### src/rtl/word_serializer.sv
// word_serializer: turns WORD_SIZE-bit words into a gap-free 8-bit byte stream.
// Byte 0 (bits [7:0]) is sent first.
// A one-word pending buffer lets the source hand over the next word while the
// current word is still shifting out, so back-to-back words need no idle cycle.
// Every output is decoded from registered state only. No input has a
// combinational path to any output.
module word_serializer #(
    parameter int WORD_SIZE = 256,
    parameter int CNT_W     = 16
) (
    input  logic                 clk,
    input  logic                 rst_n,
    input  logic [WORD_SIZE-1:0] in_data,
    input  logic                 in_valid,
    output logic                 in_ready,
    output logic [7:0]           out_byte,
    output logic                 out_valid,
    input  logic                 out_ready,
    output logic                 out_first,
    output logic                 out_last,
    output logic [CNT_W-1:0]     words_sent,
    output logic                 busy
);

    localparam int BYTE_CNT = WORD_SIZE / 8;
    localparam int IDX_W    = $clog2(BYTE_CNT);
    localparam logic [IDX_W-1:0] IDX_ZERO = IDX_W'(1'b0);
    localparam logic [IDX_W-1:0] IDX_ONE  = IDX_W'(1'b1);
    localparam logic [IDX_W-1:0] IDX_LAST = IDX_W'(BYTE_CNT - 1);

    typedef enum logic [0:0] {
        ST_IDLE = 1'b0,
        ST_SEND = 1'b1
    } state_t;

    state_t                 state_r, state_s;
    logic [WORD_SIZE-1:0]   cur_r, cur_s;
    logic [WORD_SIZE-1:0]   pend_r, pend_s;
    logic                   pend_vld_r, pend_vld_s;
    logic [IDX_W-1:0]       idx_r, idx_s;
    logic [CNT_W-1:0]       words_r, words_s;

    logic                   accept_s;
    logic                   xfer_s;
    logic                   last_s;

    // Handshake qualifiers derived from registered state and the current inputs.
    always_comb begin
        accept_s = in_valid & ~pend_vld_r;
        xfer_s   = (state_r == ST_SEND) & out_ready;
        last_s   = (idx_r == IDX_LAST);
    end

    // Next-state logic for the FSM, the word registers, the byte index and the counter.
    always_comb begin
        state_s    = state_r;
        cur_s      = cur_r;
        pend_s     = pend_r;
        pend_vld_s = pend_vld_r;
        idx_s      = idx_r;
        words_s    = words_r;
        case (state_r)
            ST_IDLE: begin
                if (accept_s) begin
                    cur_s   = in_data;
                    idx_s   = IDX_ZERO;
                    state_s = ST_SEND;
                end else begin
                    state_s = ST_IDLE;
                end
            end
            ST_SEND: begin
                if (xfer_s && last_s) begin
                    words_s = words_r + CNT_W'(1'b1);
                    if (pend_vld_r) begin
                        // The pending word takes over with no bubble.
                        cur_s      = pend_r;
                        idx_s      = IDX_ZERO;
                        pend_vld_s = 1'b0;
                    end else if (accept_s) begin
                        // The word arriving on the final byte loads straight into cur.
                        cur_s = in_data;
                        idx_s = IDX_ZERO;
                    end else begin
                        state_s = ST_IDLE;
                    end
                end else begin
                    if (xfer_s) begin
                        idx_s = idx_r + IDX_ONE;
                    end else begin
                        idx_s = idx_r;
                    end
                    if (accept_s) begin
                        pend_s     = in_data;
                        pend_vld_s = 1'b1;
                    end else begin
                        pend_vld_s = pend_vld_r;
                    end
                end
            end
            default: begin
                state_s    = ST_IDLE;
                pend_vld_s = 1'b0;
                idx_s      = IDX_ZERO;
            end
        endcase
    end

    // State register. Reset discards any in-flight or pending word.
    always_ff @(posedge clk or negedge rst_n) begin
        if (!rst_n) begin
            state_r    <= ST_IDLE;
            cur_r      <= {WORD_SIZE{1'b0}};
            pend_r     <= {WORD_SIZE{1'b0}};
            pend_vld_r <= 1'b0;
            idx_r      <= IDX_ZERO;
            words_r    <= {CNT_W{1'b0}};
        end else begin
            state_r    <= state_s;
            cur_r      <= cur_s;
            pend_r     <= pend_s;
            pend_vld_r <= pend_vld_s;
            idx_r      <= idx_s;
            words_r    <= words_s;
        end
    end

    // Output decode, driven purely from registered state.
    always_comb begin
        in_ready   = ~pend_vld_r;
        out_valid  = (state_r == ST_SEND);
        out_byte   = cur_r[{idx_r, 3'b000} +: 8];
        out_first  = (state_r == ST_SEND) & (idx_r == IDX_ZERO);
        out_last   = (state_r == ST_SEND) & (idx_r == IDX_LAST);
        words_sent = words_r;
        busy       = (state_r == ST_SEND) | pend_vld_r;
    end

endmodule
### config.mk
export PLATFORM = asap7
export DESIGN_NAME = word_serializer
export DESIGN_NICKNAME = d
export VERILOG_FILES = /design/src/rtl/word_serializer.sv
export SDC_FILE = /design/constraint.sdc
export NUM_CORES = 1
export LEC_CHECK = 0
export ABC_AREA = 1
export BUFFER_PORTS_ARGS = -buffer_cell BUFx2_ASAP7_75t_R
export CAP_MARGIN = 30
export CORE_UTILIZATION = 24
export CORNER = BC
export DETAILED_ROUTE_END_ITERATION = 10
export SYNTH_ARGS = -nofsm -noshare
export SYNTH_HDL_FRONTEND = slang
export SYNTH_SLANG_ARGS = --single-unit
### constraint.sdc
# times in ps, capacitances in fF
create_clock -name clk -period 770 [get_ports clk]
set_input_delay 231 -clock clk [delete_from_list [all_inputs] [get_ports clk]]
set_output_delay 231 -clock clk [all_outputs]
set_load 2 [all_outputs]
==> summary by stage, run 1 <==
Setup path
The number of buffer and inverter instances along the worst setup path is 2. The delay of the slowest cell on the worst path is 111 ps. In this run the worst path has a maximum fanout of 48. The worst setup path startpoint is idx_r[1].

The critical path launch point type is a register. At the worst endpoint, the required time is 539 ps. The cell repeated most along the worst path is NOR2x1_ASAP7_75t_R. The worst flop-to-flop path startpoint is idx_r[0].

The start-to-end type of the worst setup path is reg -> out. Broken down by cell family, the worst path's largest delay share belongs to buffers and inverters. The slowest cell on the critical path is DFFASRHQNx1_ASAP7_75t_R. For the worst setup path, the data arrival time is 437 ps. The type of element capturing the critical path is a primary output. The signal on the critical path passes through INVx2 -> AO21x1 -> AOI21x1 -> OAI21x1 -> NAND2x1 -> NOR2x1 -> NOR2x1 -> BUFx2.

STA
The count of endpoints failing hold in the final timing report is 0. In the finished design, the share of the clock period the worst path needs comes to 86.7%. In this run the tightest slew margin relative to its limit is -10.4%. The final max-slew violation count is 53. Timing would allow up to 1.50 GHz. Setup repair after global routing left no endpoint under its margin. The slack of the critical path is 102 ps. Setup violations remaining at the end of the flow were counted as 0. Between clock sinks in the finished design, the worst skew comes to 8.05 ps. In the final timing run, aggregate negative setup slack is 0 ps. At the pin with the least slew margin, the transition time is 353 ps. The clock period could shrink to 668 ps.

Global routing
The via count of the first global-routing pass came to 26,800. The global route total overflow is 0. The first global-routing pass estimated 17,500 um of wire. For this run, the total global-route usage over all layers was measured as 7.19%. The pin count of the biggest net entering global routing is 133.

Final layout
The sequential cells in the finished layout cover a total of 203 um2. The net count of the finished layout is 3,807. The area of the multi-input gates is 194 um2. The total of fill cells in the finished design is 7,788. In the final layout, the share of cells above drive strength 1 is 20.8%.

Once layout is complete, the utilization of the core stands at 27.5%. Relative to the synthesized area, the layout overhead comes to 14.1%. The number of diodes added for antenna fixing is 0.

Clock tree
The clock insertion delay at the later pin of the skew report is 74 ps. TritonCTS built the clock tree. In this run, CTS created clock tree buffers numbering 34. After clock tree synthesis, the clock-pin slew on the worst setup and hold paths is 14 ps. The H-tree was split into 2 levels.

The CTS sink count is 535. The total of hold buffers inserted after clock tree synthesis is 0. The worst-case clock buffer depth is 3. Post-CTS timing repair inserted 0 buffers for setup. The tree is rooted in a BUFx8_ASAP7_75t_R. The post-CTS resize count is 0.

Routing
Dividing the detail-routed wire length by the instance count gives 3.02 um. The routed design has 12,000 um of wire. For this run, the detailed router's first-pass iteration total came to 4. The number of remaining DRC errors is 0.

The via count of the routed design is 30,200. In the routed layout, each cell is associated on average with a via count of 7.61. The number of nets still failing antenna checks after routing is 0.

The first-iteration detailed-routing DRC count is 874.

Synth
In the synthesized netlist, the number of instances is 2,881. By count the netlist is led by DFFASRHQNx1_ASAP7_75t_R (535), NAND2x1_ASAP7_75t_R (346), OAI21x1_ASAP7_75t_R (332), AO21x1_ASAP7_75t_R (316), INVx1_ASAP7_75t_R (282). Yosys instantiated no cell more often than DFFASRHQNx1_ASAP7_75t_R. For this run, the number of Yosys warnings is 1.

Of all flip-flops after synthesis, the portion carrying an async set or reset was 100%. The number of unique standard cell types used by synthesis is 32. The most frequently used flop master after synthesis is DFFASRHQNx1_ASAP7_75t_R. After synthesis, the cell types taking the most area are DFFASRHQNx1_ASAP7_75t_R (47%), OAI21x1_ASAP7_75t_R (9.0%), AOI22x1_ASAP7_75t_R (8.8%), NAND2x1_ASAP7_75t_R (7.1%), AO21x1_ASAP7_75t_R (6.5%).

Of all cell types, the one taking the most synthesized area is DFFASRHQNx1_ASAP7_75t_R. Summed over its instances, the top area cell type makes up 47.3% of the synthesized netlist area. The synthesized design contains 535 register bits.

The register area share after synthesis is 47.3%. After synthesis the cells add up to 428 um2. Dividing the synthesized area by the synthesized cell count gives 0.149 um2.

Floorplan
After floorplanning, the core was sized to cover 1780 um2. The starting utilization of the core area is 24.1%. The die footprint is 1960 um2. The floorplan has 156 rows.

Measured along the y axis, the die boundary spans 44.2 um. In this run the horizontal extent of the chip is 44.2 um. In this run the count of I/O pins placed on the die edge is 289.

Run status
The flow ran to the end, but the final reports show violations. The checks that failed: slew limit.

Hold path
The worst hold path class is reg -> reg. The startpoint of the worst hold path is words_sent[9].

Power and ir drop
Power spread over the standard cell area amounts to 7570 nW/um2. The worst-case IR drop observed on VDD is 0.00222 V. The leakage power is 233 nW.

Placement
The count of buffers inserted at the top-level ports is 288. Routability-driven placement finished with a final weighted congestion of 0.564. The HPWL after detailed placement is 8570 um. The post-place setup slack is 186 ps.

Run
The max-capacitance violation count is 0.
state kept, by name, indices dropped and copies added (netlist names):
signal and flops:
cur_r 256, pend_r 256, words_sent 16, idx_r 5
out_valid 1, pend_vld_r 1
per-stage QoR:
step	area, um2	hold slack [ps]	power [mW]	instances
CTS	488	38.7	3.71	3960
detailed placement	473	38.6	2.81	3898
finish	489	38.4	3.70	3964
floorplan	452	37.3	2.54	3415
global route	489	40.5	3.82	3964
global placement	471	38.2	2.79	3892
metal layers:
layer	wire, um	GRT usage [%]	vias up
M4	1040	2.02	222
M5	258	1.05	0
M2	5150	18.8	17800
M1	-	-	10500
M7	0	0	-
M6	0	0	0
M3	5510	13.4	1627
final cells by class:
type | count | share of cell area [%]
clock inverters | 14 | 0.397
repair buffers | 347 | 6.05
tie cells | 535 | 4.79
well taps | 391 | 2.33
multi-input cells | 1811 | 39.7
flip-flops and latches | 535 | 41.5
clock buffers | 48 | 2.69
inverters | 283 | 2.54
cell families (layout without fill, tap and decap cells):
logic type,after synthesis,count (layout),share of synthesized area [%]
DFF,535,535,47.3
other,1,535,0.0102
AOI/OAI and AO/OA,1283,1283,34.2
buffers and inverters,534,692,7.35
and+or+nand+nor,520,520,10.8
xor gates and xnor gates,8,8,0.300
cells in the final DEF (no fill, tap or decap), drive strengths merged, types with 55 or more instances in the layout:
cell type | netlist | routed
AOI21 | 84 | 84
DFFASRHQN | 535 | 535
OA21 | 258 | 258
OAI21 | 332 | 332
AND2 | 55 | 55
NOR2 | 104 | 104
NAND2 | 349 | 349
TIEHI | 1 | 535
AO21 | 316 | 316
BUF | 251 | 395
INV | 283 | 294
AOI22 | 259 | 259
worst paths after layout:
check / depth (start not counted) / to / slack, ps
worst min-delay path: 1 / words_sent[9] / 38
worst max register to register: 12 / pend_r[150] / 223
max in group asynchronous: 3 / pend_r[226] / 394
worst min register to register: 1 / words_sent[9] / 38
worst max-delay path: 8 / out_byte[7] / 102
min in group asynchronous: 1 / pend_r[174] / 168
where the power goes:
| group | leakage [nW] | switching (mW) | internal (mW) |
|---|---|---|---|
| Clock | 14.2 | 0.421 | 0.492 |
| Combinational | 154 | 0.738 | 0.604 |
| Sequential | 65.5 | 0.181 | 1.27 |
worst reg2reg max path, stage by stage, from the launching register on:
cell and delay [ps]:
DFFASRHQNx1_ASAP7_75t_R 43, BUFx6f_ASAP7_75t_R 24, BUFx3_ASAP7_75t_R 74, BUFx16f_ASAP7_75t_R 31, NOR2x2_ASAP7_75t_R 35, NAND2x2_ASAP7_75t_R 18, NOR3x2_ASAP7_75t_R 30, NOR2x2_ASAP7_75t_R 35
BUFx6f_ASAP7_75t_R 28, BUFx16f_ASAP7_75t_R 59, BUFx3_ASAP7_75t_R 106, AO21x1_ASAP7_75t_R 41, OAI21x1_ASAP7_75t_R 7
No activity file was read; power rests on OpenSTA's default activity.
==> inputs of run 2 (changes only) <==
MAX_ROUTING_LAYER = M5   (was unset)
==> run 2 against run 1 <==
Compared with the run above: the flow still finishes with violations (slew limit); core utilization down 0.11 points; largest cell class unchanged; clock power decreased by 1%; register-to-register slack gained 90 ps; worst hold slack improved by 0.20 ps; critical path depth increased by 1; first-iteration DRC count shrank 4.1%; clock-buffer cell count down 1; critical path type unchanged; total power decreased by 0.20%; die area unchanged; routed wire length shrank 2.1%; cell count is 0.30% lower; cell area shrank 0.40%.
==> summary by stage, run 2 (same netlist as run 1, synthesis figures left out) <==
Setup path
The kind of cell with the highest combined delay along the critical path is simple AND/OR/NAND/NOR gates. The delay of the slowest cell on the worst path is 48 ps. The start-to-end type of the worst setup path is reg -> out. Data on the critical path is required at its endpoint by 539 ps. The critical path goes through BUFx3 -> BUFx6f -> AND2x2 -> AOI211x1 -> OAI21x1 -> NOR2x1 -> NOR2x1 -> NOR2x1 -> BUFx2. The type of element capturing the critical path is a primary output. By instance count, the cell type seen most on the critical path is NOR2x1_ASAP7_75t_R.

The arrival time at the worst endpoint is 415 ps. The worst setup path is launched from a register. Of all nets on the critical path, the largest fanout is 74. Together, buffers and inverters on the worst path number 3. The slowest cell on the critical path is DFFASRHQNx1_ASAP7_75t_R. For flop-to-flop paths, the worst setup slack is 313 ps.

Power and ir drop
Total power for the finished layout comes to 3.70 mW. The maximum vdd drop is 0.00224 V. In this run the power density over the cells is 7590 nW/um2.

The leakage power is 230 nW.

Final layout
The non-filler instance count after layout is 3,952. The signed area change from the synthesized netlist to the final layout is 13.7%. The net count of the finished layout is 3,796. The layout cell share with drive strength beyond 1 is 20.5%. 0 antenna diodes ended up in the layout. Fill cells in the final layout number 7,807. The post-layout instance area is 487 um2.

The utilization of the core after routing is 27.4%. The library cells used most frequently in the layout, excluding fill and tap cells, are DFFASRHQNx1_ASAP7_75t_R (535), TIEHIx1_ASAP7_75t_R (535), NAND2x1_ASAP7_75t_R (346).

Floorplan
The starting utilization of the core area is 24.1%. Row generation in the floorplan step produced 156 rows. The die is 44.2 um tall.

The die covers 1960 um2. The horizontal extent of the die is 44.2 um. The standard cell core area is 1780 um2. 289 I/O pins were placed.

Placement
At the placement stage, the worst setup path has a slack of 206 ps. The count of buffers inserted at the top-level ports is 288. The total placed cells including tap cells is 3,889. The weighted congestion at the end of routability-driven global placement is 0.599. The cell area after placement is 471 um2. The detailed placer's ending HPWL is 8180 um.

Routing
Dividing the detail-routed via count by the number of cells gives 7.59. The first-iteration detailed-routing DRC count is 838. After detailed routing, the average wire length per cell comes to 2.97 um. The number of nets still failing antenna checks after routing is 0. The length of the first detailed-routing pass in iterations is 4. In the routed design, unresolved DRC markers number 0. The via count of the routed design is 30,000.

Summed over all layers, the routed wires come to 11,700 um.

Clock tree
The number of H-tree levels is 2. For this design, the CTS-stage hold fixing added 0 buffers. Clock-pin slew was measured on the worst setup and hold paths at 13 ps. Clock tree synthesis found a total of 535 sinks. Buffers added to address setup during post-CTS repair amount to 0. The clock reaches the later pin of the worst-skew pair after 74 ps. Counting along the longest clock path gives a buffer depth of 3. The post-CTS resize count is 0.

The tree is rooted in a BUFx8_ASAP7_75t_R. TritonCTS built the clock tree. The CTS buffer count is 34.

STA
Setup repair after global routing left no endpoint under its margin. The worst slew slack as a fraction of its limit is -16.6%. The slew of the pin with the lowest slew margin is 373 ps. The maximum achievable frequency is 1.55 GHz. The final total negative setup slack is 0 ps.

The worst-case hold slack is 38.6 ps. Setup slack closes at 124 ps. The routed design could run at a clock period as short as 646 ps. The post-route clock skew is 7.13 ps.

The number of endpoints failing setup at the final stage is 0. The count of endpoints failing hold in the final timing report is 0. The final max-slew violation count is 144. The post-route clock period utilization is 83.9%.

Run status
The flow ran to the end, but the final reports show violations. The final reports fail on slew limit.

Global routing
The via count of the first global-routing pass is 26,200. Entering global routing, the biggest net connects 129 pins. For this run, the total global-route usage over all layers was measured as 9.11%. The first global-routing pass estimated 17,000 um of wire. The global route total overflow is 0.

Hold path
The worst hold path class is reg -> reg.

Run
Across the run, the number of max-cap violations was 0.
## run 2: path summary, 6_finish.rpt
kind,start,end,cells after the start
max,idx_r[0],out_byte[7],9
max reg2reg,pend_vld_r,cur_r[77],6
min in group asynchronous,rst_n,pend_r[35],1
min,words_sent[9],words_sent[9],1
min reg2reg,words_sent[9],words_sent[9],1
max in group asynchronous,rst_n,pend_r[244],2
## run 2: area by class of cell
type	count	area, um2	area share [%]
tie	535	23.4	4.81
clock buffer	47	12.9	2.64
timing repair buffer	336	27.8	5.71
inverter	283	12.4	2.55
sequential	535	203	41.6
multi-input combinational	1811	194	39.9
clock inverter	14	2.06	0.422
tap	391	11.4	2.34
## run 2: routing by layer
metal,routed length [um],GRT usage [%],vias to the layer above
M7,0,-,-
M6,0,-,0
M5,310,1.25,0
M4,925,1.85,210
M3,5400,13.0,1501
M2,5090,18.3,17800
M1,-,-,10500
## run 2: power by group
| part | total [mW] | switching (mW) | leakage [nW] | internal (mW) |
|---|---|---|---|---|
| logic | 1.36 | 0.753 | 150 | 0.602 |
| clock network | 0.900 | 0.419 | 13.8 | 0.480 |
| registers | 1.44 | 0.173 | 65.5 | 1.27 |
## run 2: worst reg2reg max path, stage by stage (launching register included)
cell and delay, ps:
DFFASRHQNx1_ASAP7_75t_R 65, AND2x6_ASAP7_75t_R 43, BUFx16f_ASAP7_75t_R 35, BUFx6f_ASAP7_75t_R 113, BUFx3_ASAP7_75t_R 128, AOI22x1_ASAP7_75t_R 35, OA21x2_ASAP7_75t_R 21
==> inputs of run 3 (changes only) <==
clock period = 595 ps   (was 770 ps; I/O delays follow)
==> run 3 against run 2 <==
Compared with the run above: the run still ends with slew limit unresolved; cell area fell by 0.29%; clock-buffer cell count decreased by 3; combinational power up 29%; critical endpoint is now out_byte[3]; largest power group unchanged.
==> summary by stage, run 3 (same netlist as run 1, synthesis figures left out) <==
Routing
Wires add up to 11,700 um. The first-iteration detailed-routing DRC count is 784. The average detailed-routed wire length per instance is 2.95 um.

The via count of the routed design is 29,900. The number of remaining DRC errors is 0. The first detailed-routing pass ran for 4 iterations. The number of nets still failing antenna checks after routing is 0. Dividing the detail-routed via count by the number of cells gives 7.54.

STA
Measured against its own limit, the worst slew margin works out to -2.96%. The final max-slew violation count is 24. For the finished layout, the period the worst path requires is 564 ps. The maximum achievable frequency is 1.77 GHz. The final total negative setup slack is 0 ps. The count of endpoints failing hold in the final timing report is 0. The slew of the pin with the lowest slew margin is 329 ps.

Setup violations remaining at the end of the flow were counted as 0. The post-route clock skew is 12.3 ps. The post-route clock period utilization is 94.8%. Setup repair after global routing left no endpoint under its margin.

The slack of the critical path is 30.9 ps.

Final layout
The filler cells instantiated in the layout total 7,859. In the layout the commonest cells are DFFASRHQNx1_ASAP7_75t_R (535), TIEHIx1_ASAP7_75t_R (535), NAND2x1_ASAP7_75t_R (346). The net count of the finished layout is 3,803. Measured on the finished design, the core utilization comes to 27.3%. 0 antenna diodes ended up in the layout. The area growth from synthesis to layout is 13.3%.

The layout cell share with drive strength beyond 1 is 20.6%. The non-filler instance count after layout is 3,957.

Global routing
The global route total overflow is 0. The most utilized layer in the global route result is M2. The via count of the first global-routing pass is 26,300. The global-route M2 utilization is 18.0%. Global routing consumed, on the M4 layer, 1.76% of the routing resources. The pin count of the biggest net entering global routing is 140.

The aggregate global-route resource usage is 9.01%. In the global route stage, M3 resource usage came out at 13.3%. The wire length of the first global-routing pass is 16,900 um.

Setup path
The worst setup path is of the reg -> out kind. STA puts the critical path data arrival time at 386 ps. In this design, the stage delay of the slowest critical-path cell is 51 ps. The slowest cell on the critical path is DFFASRHQNx1_ASAP7_75t_R. Along the worst path, the maximum fanout reaches 88. The worst setup path is launched from a register. The cell repeated most along the worst path is NOR2x1_ASAP7_75t_R. The critical path required time is 417 ps. Walking the worst path, the cells encountered are BUFx6f -> BUFx24 -> NAND2x1 -> AOI221x1 -> NOR2x1 -> NOR2x1 -> NOR2x1 -> BUFx2. STA classifies the critical path endpoint as a primary output.

Run
Across the run, the number of max-cap violations was 0.

Clock tree
The CTS tree is done. In this run the clock root is driven by a BUFx8_ASAP7_75t_R. The total of hold buffers inserted after clock tree synthesis is 0.

The CTS buffer count is 31. The number of H-tree levels is 1. Buffers added to address setup during post-CTS repair amount to 0. The CTS sink count is 535.

Once the clock tree was built, the resizer swapped 0 gates to a different size. The clock insertion delay at the later pin of the skew report is 85 ps. The clock transition at the registers of the reported paths is 16 ps.

The worst-case clock buffer depth is 3.

Power and ir drop
Summing internal, switching and leakage power gives 4.71 mW. The analysis attributes to cell leakage a power of 228 nW. The power per unit of standard cell area is 9710 nW/um2. VDD sags by at most 0.00362 V.

Floorplan
In this run the vertical extent of the chip is 44.2 um. After floorplanning, the core was divided into 156 placement rows. The standard cell core area is 1780 um2. The horizontal extent of the die is 44.2 um. Once the floorplan was initialized, standard cells occupied 24.1% of the core. The floorplan step defined a die boundary enclosing 1960 um2. The number of ports placed on the die boundary is 289.

Placement
The detailed placer's ending HPWL is 8180 um. The count of buffers inserted at the top-level ports is 288. Once placement completed, the tool counted placed cells totaling 3,901. The post-place setup slack is 137 ps. At the end of routability-driven placement, the weighted congestion stood at 0.603.

Run status
The flow ran to the end, but the final reports show violations. The final reports fail on slew limit.

Hold path
The worst hold path class is reg -> reg.
run 3: cell types whose count changed in the layout (fill, tap and decap cells not counted), moves of 3 or more:
cell | before | now
CKINVDCx6p67_ASAP7_75t_R | 3 | 0
BUFx16f_ASAP7_75t_R | 36 | 28
BUFx6f_ASAP7_75t_R | 27 | 22
BUFx3_ASAP7_75t_R | 17 | 34
run 3: layout make-up:
type	count	area, um2	area share [%]
multi-input combinational	1811	194	40.0
tap	391	11.4	2.35
tie	535	23.4	4.82
clock buffer	44	11.5	2.38
inverter	283	12.4	2.56
clock inverter	12	1.62	0.333
sequential	535	203	41.8
timing repair buffer	346	28.2	5.80
run 3: stage by stage:
stage               area [um2]  hold WS (ps)
CTS                        486          38.8
global placement           472          38.4
detailed placement         472          38.7
floorplan                  452          37.3
finish                     486          38.6
global route               486          40.7
run 3: critical path, delay by kind of cell, from the launching register on:
kind,cells,cell delay (ps)
simple gates,4,81
flops,1,51
buf+inv,3,79
compound gates,1,28
run 3: layer usage:
layer / wire [um] / share of wire, %
M7: 0 / 0
M6: 0 / 0
M5: 219 / 1.9
M4: 970 / 8.3
M3: 5450 / 47
M2: 5020 / 43
run 3: where the power goes:
part	switching, mW	leakage [nW]	internal, mW
logic	0.969	150	0.793
registers	0.225	65.5	1.64
clock network	0.524	12.4	0.565
total	1.72	228	3.00
run 3: path summary, 6_finish.rpt:
| check | startpoint | to | cells after the start | slack, ps |
|---|---|---|---|---|
| setup / recovery | idx_r[0] | out_byte[3] | 8 | 31 |
| hold / removal | words_sent[9] | words_sent[9] | 1 | 39 |
| setup reg to reg | idx_r[0] | pend_r[46] | 9 | 134 |
| hold reg to reg | words_sent[9] | words_sent[9] | 1 | 39 |
| max in group asynchronous | rst_n | pend_r[230] | 2 | 310 |
| min in group asynchronous | rst_n | cur_r[46] | 1 | 118 |
